<file path="src/rtl/pipe_hazard_ctrl.sv">
// Stall/flush sequencer for the 5-stage pipeline: load-use, branch flush, MDU stall,
// data-memory freeze with sticky timeout, and a saturating stall-cycle counter.
module pipe_hazard_ctrl #(
    parameter int unsigned MDU_LAT     = 4,
    parameter int unsigned MEM_TIMEOUT = 64
) (
    input  logic        clk,
    input  logic        rst,
    input  logic [4:0]  id_rs1,
    input  logic [4:0]  id_rs2,
    input  logic        id_use_rs1,
    input  logic        id_use_rs2,
    input  logic [4:0]  ex_rd,
    input  logic        ex_mem_read,
    input  logic        ex_mdu_start,
    input  logic        branch_taken,
    input  logic        mem_busy,
    output logic        pc_write_en,
    output logic        ifid_hold,
    output logic        ifid_flush,
    output logic        idex_hold,
    output logic        idex_bubble,
    output logic        exmem_hold,
    output logic        exmem_bubble,
    output logic        memwb_bubble,
    output logic        mem_timeout,
    output logic [31:0] stall_cycles
);

    typedef enum logic [0:0] {StRun, StMduWait} state_e;

    localparam logic       MduMulti  = (MDU_LAT > 1);
    localparam logic [3:0] MduLoad   = MduMulti ? 4'(MDU_LAT - 2) : 4'd0;
    localparam logic [7:0] BusyLimit = 8'(MEM_TIMEOUT - 1);

    state_e      state_q, state_d;
    logic [3:0]  mdu_cnt_q, mdu_cnt_d;
    logic [7:0]  busy_cnt_q, busy_cnt_d;
    logic        mem_timeout_q, mem_timeout_d;
    logic [31:0] stall_cycles_q, stall_cycles_d;

    logic load_use;
    logic mdu_stall;

    // x0 never carries a real dependence, so a load to x0 cannot stall.
    assign load_use = ex_mem_read && (ex_rd != 5'd0) &&
                      ((id_use_rs1 && (id_rs1 == ex_rd)) ||
                       (id_use_rs2 && (id_rs2 == ex_rd)));

    assign mdu_stall = (state_q == StMduWait) || (ex_mdu_start && MduMulti);

    always_comb begin
        pc_write_en  = 1'b1;
        ifid_hold    = 1'b0;
        ifid_flush   = 1'b0;
        idex_hold    = 1'b0;
        idex_bubble  = 1'b0;
        exmem_hold   = 1'b0;
        exmem_bubble = 1'b0;
        memwb_bubble = 1'b0;
        if (rst) begin
            pc_write_en  = 1'b0;
            ifid_flush   = 1'b1;
            idex_bubble  = 1'b1;
            exmem_bubble = 1'b1;
            memwb_bubble = 1'b1;
        end else if (mem_busy) begin
            pc_write_en  = 1'b0;
            ifid_hold    = 1'b1;
            idex_hold    = 1'b1;
            exmem_hold   = 1'b1;
            memwb_bubble = 1'b1;
        end else if (mdu_stall) begin
            pc_write_en  = 1'b0;
            ifid_hold    = 1'b1;
            idex_hold    = 1'b1;
            exmem_bubble = 1'b1;
        end else if (branch_taken && (state_q == StRun)) begin
            ifid_flush   = 1'b1;
            idex_bubble  = 1'b1;
        end else if (load_use) begin
            pc_write_en  = 1'b0;
            ifid_hold    = 1'b1;
            idex_bubble  = 1'b1;
        end
    end

    always_comb begin
        state_d   = state_q;
        mdu_cnt_d = mdu_cnt_q;
        if (!mem_busy) begin
            unique case (state_q)
                StRun: begin
                    if (ex_mdu_start && MduMulti) begin
                        state_d   = StMduWait;
                        mdu_cnt_d = MduLoad;
                    end
                end
                StMduWait: begin
                    if (mdu_cnt_q == 4'd0) begin
                        state_d = StRun;
                    end else begin
                        mdu_cnt_d = mdu_cnt_q - 4'd1;
                    end
                end
                default: state_d = StRun;
            endcase
        end
    end

    always_comb begin
        busy_cnt_d = 8'd0;
        if (mem_busy) begin
            busy_cnt_d = (busy_cnt_q == 8'hFF) ? busy_cnt_q : busy_cnt_q + 8'd1;
        end
        mem_timeout_d  = mem_timeout_q | (mem_busy && (busy_cnt_q == BusyLimit));
        stall_cycles_d = stall_cycles_q;
        if (!pc_write_en && (stall_cycles_q != 32'hFFFF_FFFF)) begin
            stall_cycles_d = stall_cycles_q + 32'd1;
        end
    end

    always_ff @(posedge clk) begin
        if (rst) begin
            state_q        <= StRun;
            mdu_cnt_q      <= 4'd0;
            busy_cnt_q     <= 8'd0;
            mem_timeout_q  <= 1'b0;
            stall_cycles_q <= 32'd0;
        end else begin
            state_q        <= state_d;
            mdu_cnt_q      <= mdu_cnt_d;
            busy_cnt_q     <= busy_cnt_d;
            mem_timeout_q  <= mem_timeout_d;
            stall_cycles_q <= stall_cycles_d;
        end
    end

    assign mem_timeout  = mem_timeout_q;
    assign stall_cycles = stall_cycles_q;

endmodule
</file>
<file path="config.mk">
export PLATFORM = asap7
export DESIGN_NAME = pipe_hazard_ctrl
export DESIGN_NICKNAME = d
export VERILOG_FILES = /design/src/rtl/pipe_hazard_ctrl.sv
export SDC_FILE = /design/constraint.sdc
export NUM_CORES = 1
export LEC_CHECK = 0
export BUFFER_PORTS_ARGS = -buffer_cell BUFx2_ASAP7_75t_R
export CORE_MARGIN = 0.5
export CORE_UTILIZATION = 46
export CORNER = BC
export CTS_CLUSTER_DIAMETER = 10
export DETAILED_ROUTE_END_ITERATION = 12
export GPL_TIMING_DRIVEN = 0
export HOLD_SLACK_MARGIN = 12.0
export PLACE_DENSITY = 0.78
export REMOVE_ABC_BUFFERS = 1
export SYNTH_ARGS = -nofsm -noshare
export SYNTH_HDL_FRONTEND = slang
export SYNTH_SLANG_ARGS = --single-unit
</file>
<file path="constraint.sdc">
# times in ps, capacitances in fF
create_clock -name clk -period 340 [get_ports clk]
set_input_delay 34 -clock clk [delete_from_list [all_inputs] [get_ports clk]]
set_output_delay 34 -clock clk [all_outputs]
set_load 5 [all_outputs]
</file>
# ---- Word level (Yosys, flattened, before mapping)
# Cells that the tools add are included.
# Widths: inputs -> output; s select.
dict set report totals {
  wordCells 64
  output_inout_bits 41
  register_bits 46
  input_bits 23
}
dict set report classes {
  muxes 32
  eq_ne 7
  n_reduce_logical 14
  n_addsub 3
  n_bitwise 3
}
# op n
set ops {}
lappend ops {{$add 32x1->32 const B} 1}
lappend ops {{$ne 32x32->1 const B} 1}
lappend ops {{$mux 1} 28}
lappend ops {{$eq 5x5->1} 2}
lappend ops {{$add 8x1->8 const B} 1}
lappend ops {{$eq 8x6->1 const B} 1}
lappend ops {{$eq 8x8->1 const B} 1}
lappend ops {{$mux 4} 2}
lappend ops {{$pmux 4 s2} 1}
lappend ops {{$logic_and 1x1->1} 7}
lappend ops {{$reduce_bool 5->1} 1}
lappend ops {{$logic_not 4->1} 1}
lappend ops {{$ne 2x2->1 const B} 2}
lappend ops {{$sub 4x1->4 const B} 1}
lappend ops {{$reduce_and 3->1} 1}
lappend ops {{$logic_or 1x1->1} 2}
lappend ops {{$not 1->1} 2}
lappend ops {{$pmux 1 s2} 1}
lappend ops {{$reduce_or 2->1} 1}
lappend ops {{$logic_not 1->1} 1}
lappend ops {{$or 1x1->1} 1}

# ---- Depth between registers and ports, before layout
# Gate-level depths: netlist (run 1).
dict set report logic_depth {
  depth_word 11
  ltp_mapped 9
}

# ---- Worst setup path before layout (run 1)
# OpenSTA, ideal clock, no wires.
dict set report synth_path {
  path_kind {flip-flop to flip-flop}
  start {register stall_cycles_q[2], in the netlist stall_cycles[2]}
  end {register stall_cycles_q[28], in the netlist stall_cycles[28]}
  arrival_ps 236.7
  path_buffers 2
  setup_ps 15.3
  period_less_slack_ps 252.0
  setup_slack_ps 88.0
  path_stages_with_launch 9
  required_time_ps 324.7
  cell_sequence {DFFHQNx1 > OR4x1 > OR4x1 > BUFx3 > OR3x1 > BUFx6f > OR5x1 > OR4x1 > NAND2x1}
}
dict set report synth_via {
  elab_chain_cells 2
}
# element line
set synth_lines {}
lappend synth_lines {{from (decl)} 40} ;# logic [31:0] stall_cycles_q, stall_cycles_d;
lappend synth_lines {{from (signal assigned)} 135} ;# stall_cycles_q <= stall_cycles_d;
lappend synth_lines {{parallel branches: the longest is 2 deep, another holds $add 32x1->32} n/a}
# Several ways; the timed one is not identified.
# A chain may end at the register's enable or synchronous reset.

# ---- Worst setup path in the final report (run 1)
dict set report layout_path {
  start {input port rst}
  end {output port pc_write_en}
}
dict set report layout_via {
  elab_chain_cells 1
}
# element line
set layout_lines {}
lappend layout_lines {{from (decl)} 8} ;# input logic rst,
lappend layout_lines {{$mux 1} 61} ;# if (rst) begin
lappend layout_lines {{to (decl)} 18} ;# output logic pc_write_en,
# Every way passes these cells.

==> results.rst, run 1 <==
.. list-table::
   :header-rows: 1

   * - Metric
     - Value
   * - Buffer type at the clock tree root
     - BUFx2_ASAP7_75t_R
   * - Number of distinct library cell variants in the gate-level netlist after synthesis
     - 28
   * - Switch share
     - 0.263
   * - Worst rel slew slack
     - 0.623
   * - Data required time at the worst endpoint
     - 306 ps
   * - Fraction of power consumed by sequential logic
     - 0.550
   * - Max-slew violations
     - 0
   * - Fin Clk Skew
     - 5.09 ps
   * - Most frequent standard cell in the layout excluding fill and tap cells
     - BUFx2_ASAP7_75t_R
   * - Number of failing hold endpoints at the final stage
     - 0
   * - Layout overhead on the synthesized area
     - 15.2%
   * - Number of fill cells
     - 465
   * - Final number of setup-violating endpoints
     - 0
   * - GRT Resource Usage Total
     - 0.0870
   * - Worst Max-Slew Pin Slew
     - 121 ps
   * - Footprint of the multi-input gates
     - 22.5 um2
   * - Cell type contributing the most total cell area after synthesis
     - DFFHQNx1_ASAP7_75t_R
   * - Leading cell types by total area after synthesis
     - DFFHQNx1_ASAP7_75t_R, AO21x1_ASAP7_75t_R, NOR2x1_ASAP7_75t_R
   * - Wirelength, routed
     - 743 um
   * - Number of placement rows
     - 34
   * - CP Capture Type
     - output pin
   * - Result of the run
     - finished, final reports clean
   * - Ratio of final minimum period to clock period
     - 0.956
   * - Hold Slack
     - 24.0 ps
   * - Number of maximum-capacitance violations
     - 0
   * - Largest buffer count on any clock path
     - 2
   * - Switching power
     - 0.101 mW
   * - Die H
     - 10.3 um
   * - Mapped Cells
     - 335
   * - Setup repair after global routing missed its margin
     - no
   * - Count of clock tree sinks
     - 46
   * - First-pass GRT wire length
     - 1.26 mm
   * - DIE WIDTH
     - 10.3 um
   * - Worst IR drop on VDD
     - 2.29 mV
   * - Vias/cell
     - 6.85
   * - Antenna-violating nets left
     - 0
   * - DRC errors left
     - 0
   * - Critical Path Fanout Max
     - 35
   * - Final Critical Period
     - 325 ps
   * - Average cell area after synthesis
     - 0.118 um2
   * - Worst Path Arrival
     - 291 ps
   * - Sequential fraction of the synthesis area
     - 0.340
   * - Most frequently used flop master after synthesis
     - DFFHQNx1_ASAP7_75t_R
   * - Sort of element at the start of the critical path
     - primary input
   * - Worst setup startpoint
     - rst
   * - Number of H-tree levels
     - 2
   * - Routed length per instance
     - 1.63 um
   * - Worst-path clk slew
     - 31 ps
   * - Detail Route M3 WL
     - 393 um
   * - Via count of the first global-routing pass
     - 3035
   * - Tot Pwr
     - 0.383 mW
   * - HP Start
     - mem_busy
   * - Drt first pass iters
     - 3
   * - Maximum number of pins on one net before global-route repair
     - 36
   * - Clock latency on the worst-skew pair
     - 42 ps
   * - Netlist area before placement
     - 39.5 um2
   * - Cts hold-fix bufs
     - 0
   * - Comb pwr share
     - 0.144
   * - Placer's final routability congestion estimate
     - 0.501
   * - YS warnings
     - 1
   * - Count of buffers from port buffering
     - 63
   * - Achievable Freq
     - 3080 MHz
   * - M2 Routed Length
     - 279 um
   * - Internal portion of total power
     - 0.282 mW
   * - Starting utilization of the core area
     - 0.469
   * - Top library cells by usage in the layout, fill and taps aside
     - BUFx2_ASAP7_75t_R, INVx1_ASAP7_75t_R, DFFHQNx1_ASAP7_75t_R
   * - Start of the worst register-to-register path
     - stall_cycles[1]$_SDFFE_PP0P_
   * - Clock Power Share
     - 0.306
   * - Critical setup path kind
     - in2out
   * - TritonCTS clock tree
     - built
   * - Area taken by flip-flops and latches
     - 13.4 um2
   * - LEAKAGE
     - 27.7 nW
   * - Flop and latch count out of synthesis
     - 46
   * - Number of buffers created by CTS
     - 5
   * - Overall die area
     - 105 um2
   * - Detailed router's first-iteration violation count
     - 76
   * - Placed wire-length estimate after detailed placement
     - 535 um
   * - Net total in the final layout
     - 410
   * - Number of inserted diodes
     - 0
   * - Routed length on M4
     - 47 um
   * - Io pins
     - 64
   * - Yosys top cell area share
     - 0.340
   * - Total gr overflow
     - 0
   * - Ys async rst share
     - 0
   * - Vias after detailed routing
     - 3123
   * - Power per Cell Area
     - 8410 mW/mm2
   * - Layout cell share with drive strength beyond 1
     - 0.317
   * - Kind of path behind the tightest hold check
     - in2reg
   * - Area inside the core boundary
     - 84.3 um2
==> worst max-delay path, stage by stage <==
cell and delay, ps:
BUFx2_ASAP7_75t_R 49, INVx3_ASAP7_75t_R 44, NAND2x1_ASAP7_75t_R 21, AO21x2_ASAP7_75t_R 51
INVx3_ASAP7_75t_R 42, BUFx2_ASAP7_75t_R 32
==> power by group through the flow <==
| stage | sequential, mW | clock (mW) | combinational (mW) |
|---|---|---|---|
| after global placement | 0.219 | 0 | 0.0542 |
| final | 0.211 | 0.117 | 0.0551 |
| after detailed placement | 0.219 | 0 | 0.0548 |
| after floorplan | 0.218 | 0 | 0.0377 |
| after CTS | 0.211 | 0.118 | 0.0551 |
| after global routing | 0.211 | 0.123 | 0.0573 |
==> layout make-up <==
cell class	count	share of cell area
inverter	50	0.0493
multi-input combinational	221	0.494
sequential	46	0.295
tap	68	0.0436
timing repair buffer	63	0.101
clock buffer	8	0.0173
==> logic make-up after synthesis <==
logic type / share of synthesized area
simple gates: 0.307
xor+xnor: 0.0487
buf+inv: 0.0912
compound gates: 0.213
flops: 0.340
==> registers in the layout (all words and copies together) (netlist names) <==
signal        flops
stall_cycles     32
mdu_cnt_q         4
mem_timeout       1
busy_cnt_q        8
state_q           1
==> layer usage <==
layer  global-route usage  up-vias  share of wire
M1                      -     1259              -
M2                  0.189     1660           0.38
M3                  0.185      160           0.53
M4                 0.0221       44          0.063
M5                 0.0237        0          0.031
M6                      0        0              0
M7                      0        -              0
==> per-stage QoR <==
step | cell area [um2] | util | setup TNS (ps) | instances | setup slack [ps]
after CTS | 45.5 | 0.540 | 0 | 456 | 4.33
after floorplan | 38.1 | - | -74.9 | 317 | -10.3
after global placement | 44.7 | 0.530 | -3030 | 448 | -138
final | 45.5 | 0.540 | 0 | 456 | 15.0
after detailed placement | 44.7 | 0.530 | -3031 | 448 | -137
after global routing | 45.5 | 0.540 | 0 | 456 | 5.38
==> synth_stat cells, types with 2 or more instances <==
master / number
INVx1_ASAP7_75t_R: 50
DFFHQNx1_ASAP7_75t_R: 46
AO21x1_ASAP7_75t_R: 31
NOR2x1_ASAP7_75t_R: 26
OR3x1_ASAP7_75t_R: 25
AND3x1_ASAP7_75t_R: 19
AOI21x1_ASAP7_75t_R: 15
BUFx2_ASAP7_75t_R: 15
OR4x1_ASAP7_75t_R: 14
OA211x2_ASAP7_75t_R: 13
NAND2x1_ASAP7_75t_R: 12
XNOR2x2_ASAP7_75t_R: 10
OA21x2_ASAP7_75t_R: 9
OR2x2_ASAP7_75t_R: 8
OR5x1_ASAP7_75t_R: 8
AND4x1_ASAP7_75t_R: 7
OAI21x1_ASAP7_75t_R: 7
AND2x2_ASAP7_75t_R: 6
AND5x1_ASAP7_75t_R: 3
BUFx3_ASAP7_75t_R: 2
XOR2x2_ASAP7_75t_R: 2
==> final timing paths <==
| kind | end | slack, ps | cells past startpoint |
|---|---|---|---|
| setup / recovery | pc_write_en | 15 | 6 |
| hold / removal | mem_timeout$_SDFF_PP0_ | 24 | 3 |
| setup reg to reg | stall_cycles[6]$_SDFFE_PP0P_ | 31 | 6 |
| hold reg to reg | mdu_cnt_q[3]$_SDFFE_PP0P_ | 43 | 2 |
==> what timing repair did <==
| action | CTS | global route |
|---|---|---|
| endpoints found under the setup margin | 22 | 1 |
| gates resized for setup | 4 | 1 |
| setup buffers | 0 | 0 |
(Power assumes the default switching activity.)
==> inputs of run 2 (changes only) <==
--- a/config.mk
+++ b/config.mk
@@ -12,9 +12,9 @@
 export CTS_CLUSTER_DIAMETER = 10
 export DETAILED_ROUTE_END_ITERATION = 12
 export GPL_TIMING_DRIVEN = 0
-export HOLD_SLACK_MARGIN = 12.0
+export HOLD_SLACK_MARGIN = 3.0
 export PLACE_DENSITY = 0.78
-export REMOVE_ABC_BUFFERS = 1
+export SETUP_SLACK_MARGIN = 5.0
 export SYNTH_ARGS = -nofsm -noshare
 export SYNTH_HDL_FRONTEND = slang
 export SYNTH_SLANG_ARGS = --single-unit
==> run 2 against run 1 <==
Utilization up 1.5 points; flip-flop and latch count unchanged; clock power about the same; clock skew down 1.4 ps; critical endpoint unchanged; largest cell class unchanged; largest power group unchanged.
==> results.rst, run 2 (same netlist as run 1, synthesis figures left out) <==
.. list-table::
   :header-rows: 1

   * - Metric
     - Value
   * - Kind of path behind the tightest hold check
     - in2reg
   * - Max-slew violations
     - 0 (unchanged)
   * - Final Critical Period
     - 288 ps (-37.4 ps)
   * - Top library cells by usage in the layout, fill and taps aside
     - BUFx2_ASAP7_75t_R, INVx1_ASAP7_75t_R, DFFHQNx1_ASAP7_75t_R
   * - Fraction of power consumed by sequential logic
     - 0.541 (-0.009)
   * - Count of buffers from port buffering
     - 62 (-1.6%)
   * - Worst-path cell chain
     - BUFx2, AND3x1, NAND2x1, AO21x1, BUFx2, INVx1, BUFx2, BUFx2
   * - Comb pwr share
     - 0.151 (+0.007)
   * - Worst setup slack for register-to-register paths
     - 72 ps (+41 ps)
   * - Buffer type at the clock tree root
     - BUFx2_ASAP7_75t_R
   * - Largest buffer count on any clock path
     - 2 (unchanged)
   * - Net total in the final layout
     - 427 (+4.1%)
   * - Layout cell share with drive strength beyond 1
     - 0.338 (+0.0213)
   * - Number of fill cells
     - 490 (+5.4%)
   * - Top Family by Delay on Critical Path
     - buffers and inverters
   * - Worst Path Arrival
     - 254 ps (-37 ps)
   * - Cts hold-fix bufs
     - 0 (unchanged)
   * - Number of placement rows
     - 34 (unchanged)
   * - Final number of setup-violating endpoints
     - 0 (unchanged)
   * - Slowest cell on the critical path
     - DFFHQNx1_ASAP7_75t_R
   * - Area taken by flip-flops and latches
     - 13.4 um2 (unchanged)
   * - Result of the run
     - finished, final reports clean
   * - Detailed router's first-iteration violation count
     - 55 (-28%)
   * - DIE WIDTH
     - 10.3 um (unchanged)
   * - Most frequent cell on the critical path
     - BUFx2_ASAP7_75t_R
   * - Cells resized by post-CTS repair
     - 0 (-4)
   * - Routed length on M4
     - 73 um (+55%)
   * - Sort of element at the start of the critical path
     - register
   * - Detail Route M3 WL
     - 413 um (+5.1%)
   * - Worst Max-Slew Pin Slew
     - 50.5 ps (-70.1 ps)
   * - Footprint of the multi-input gates
     - 22.5 um2 (about the same)
   * - Placed wire-length estimate after detailed placement
     - 604 um (+13%)
   * - M2 Routed Length
     - 287 um (+2.9%)
   * - Count of clock tree sinks
     - 46 (unchanged)
   * - Clock latency on the worst-skew pair
     - 42 ps (about the same)
   * - Starting utilization of the core area
     - 0.469 (unchanged)
   * - Wirelength, routed
     - 792 um (+6.6%)
   * - LEAKAGE
     - 29.2 nW (+5.4%)
   * - CP Capture Type
     - output pin
   * - Synthesized netlist net count
     - 358
   * - Tot Pwr
     - 0.388 mW (+1.2%)
   * - Vias/cell
     - 6.70 (-2.2%)
   * - Switch share
     - 0.282 (+0.0192)
   * - Switching power
     - 0.110 mW (+8.6%)
   * - Clock Power Share
     - 0.308 (+0.002)
   * - Drt first pass iters
     - 4 (+1)
   * - Antenna-violating nets left
     - 0 (unchanged)
   * - Total gr overflow
     - 0 (unchanged)
   * - Vias after detailed routing
     - 3169 (+1.5%)
   * - Worst rel slew slack
     - 0.842 (+0.219)
   * - Placer's final routability congestion estimate
     - 0.537 (+7.2%)
   * - Number of failing hold endpoints at the final stage
     - 0 (unchanged)
   * - Number of buffers created by CTS
     - 5 (unchanged)
   * - Number of H-tree levels
     - 2 (unchanged)
   * - Power per Cell Area
     - 8290 mW/mm2 (-1.5%)
   * - Data required time at the worst endpoint
     - 306 ps (about the same)
   * - Buffer count from post-CTS setup fixing
     - 0 (unchanged)
   * - TritonCTS clock tree
     - built
   * - Internal portion of total power
     - 0.278 mW (-1.4%)
   * - Via count of the first global-routing pass
     - 3076 (+1.4%)
   * - Routed length per instance
     - 1.67 um (+2.8%)
   * - Ratio of final minimum period to clock period
     - 0.846 (-0.110)
   * - Number of cells after detailed placement
     - 465 (+3.8%)
   * - First-pass GRT wire length
     - 1.32 mm (+5.0%)
   * - Fin Clk Skew
     - 3.67 ps (-1.42 ps)
   * - Worst-path clk slew
     - 33 ps (+3 ps)
   * - Sum of negative setup slack
     - 0 ps (unchanged)
   * - GRT Resource Usage Total
     - 0.0927 (+0.00577)
   * - Worst IR drop on VDD
     - 2.79 mV (+22%)
   * - Maximum number of pins on one net before global-route repair
     - 16 (-56%)
   * - Final cell count without fillers
     - 473 (+3.7%)
   * - Critical Path Fanout Max
     - 10 (-71%)
   * - Achievable Freq
     - 3480 MHz (+13%)
   * - Most frequent standard cell in the layout excluding fill and tap cells
     - BUFx2_ASAP7_75t_R
   * - Overall die area
     - 105 um2 (unchanged)
   * - Critical setup path kind
     - reg2out
   * - Number of buffer and inverter instances along the worst setup path
     - 5 (+1)
   * - Area inside the core boundary
     - 84.3 um2 (unchanged)
   * - Crit-path max cell delay
     - 40 ps (-11 ps)
   * - Io pins
     - 64 (unchanged)
   * - Number of maximum-capacitance violations
     - 0 (unchanged)
   * - Die H
     - 10.3 um (unchanged)
   * - Number of inserted diodes
     - 0 (unchanged)
   * - Setup repair after global routing missed its margin
     - no
   * - Largest register FFs
     - 32 (unchanged)
   * - Layout overhead on the synthesized area
     - 18.5%
   * - DRC errors left
     - 0 (unchanged)
run 2: cell types whose count changed in the layout (fill, tap and decap cells not counted):
cell / change
BUFx2_ASAP7_75t_R: +13
INVx1_ASAP7_75t_R: +2
INVx6_ASAP7_75t_R: +1
AO21x2_ASAP7_75t_R: -1
BUFx3_ASAP7_75t_R: +2
AO21x1_ASAP7_75t_R: +1
BUFx4f_ASAP7_75t_R: -1
BUFx6f_ASAP7_75t_R: +1
INVx3_ASAP7_75t_R: -1
run 2: final timing paths:
path / cells past startpoint / endpoint / startpoint
setup / recovery: 8 / pc_write_en / state_q$_SDFFE_PP0N_
hold / removal: 3 / stall_cycles[27]$_SDFFE_PP0P_ / rst
setup reg to reg: 9 / stall_cycles[10]$_SDFFE_PP0P_ / stall_cycles[0]$_SDFFE_PP0P_
hold reg to reg: 1 / stall_cycles[17]$_SDFFE_PP0P_ / stall_cycles[17]$_SDFFE_PP0P_
run 2: power by group through the flow:
stage	sequential, mW	clock [mW]	combinational, mW
2_1_floorplan	0.217	0	0.0437
3_3_place_gp	0.217	0	0.0583
3_5_place_dp	0.218	0	0.0588
4_1_cts	0.210	0.119	0.0589
5_1_grt	0.210	0.125	0.0611
6_report	0.210	0.120	0.0585
run 2: final cells by class:
class,count,share of cell area
buffer,18,0.0302
clock buffer,6,0.0128
clock inverter,2,0.00405
inverter,50,0.0467
multi-input combinational,221,0.481
sequential,46,0.287
tap,68,0.0424
timing repair buffer,62,0.0966
run 2: worst register-to-register path, delay by kind of cell (launching register included):
kind                   cells  stage delay (ps)
buffers and inverters      3               61
AND/OR/NAND/NOR            6              149
flip-flops                 1               51
run 2: stage by stage:
stage / worst slack, ps / util / hold WS, ps / instance area (um2)
after floorplan: 88.0 / - / 39.1 / 39.5
after global placement: 75.1 / 0.546 / 41.0 / 46.0
after detailed placement: 74.0 / 0.546 / 41.6 / 46.0
after CTS: 53.8 / 0.555 / 16.3 / 46.8
after global routing: 43.9 / 0.555 / 15.7 / 46.8
final: 52.3 / 0.555 / 15.8 / 46.8
run 2: routing by layer:
layer,vias to the layer above,track usage,share of wire
M3,193,0.202,0.52
M5,0,0.0210,0.023
M2,1653,0.193,0.36
M6,0,0,0
M4,30,0.0304,0.092
M1,1293,-,-
M7,-,0,0
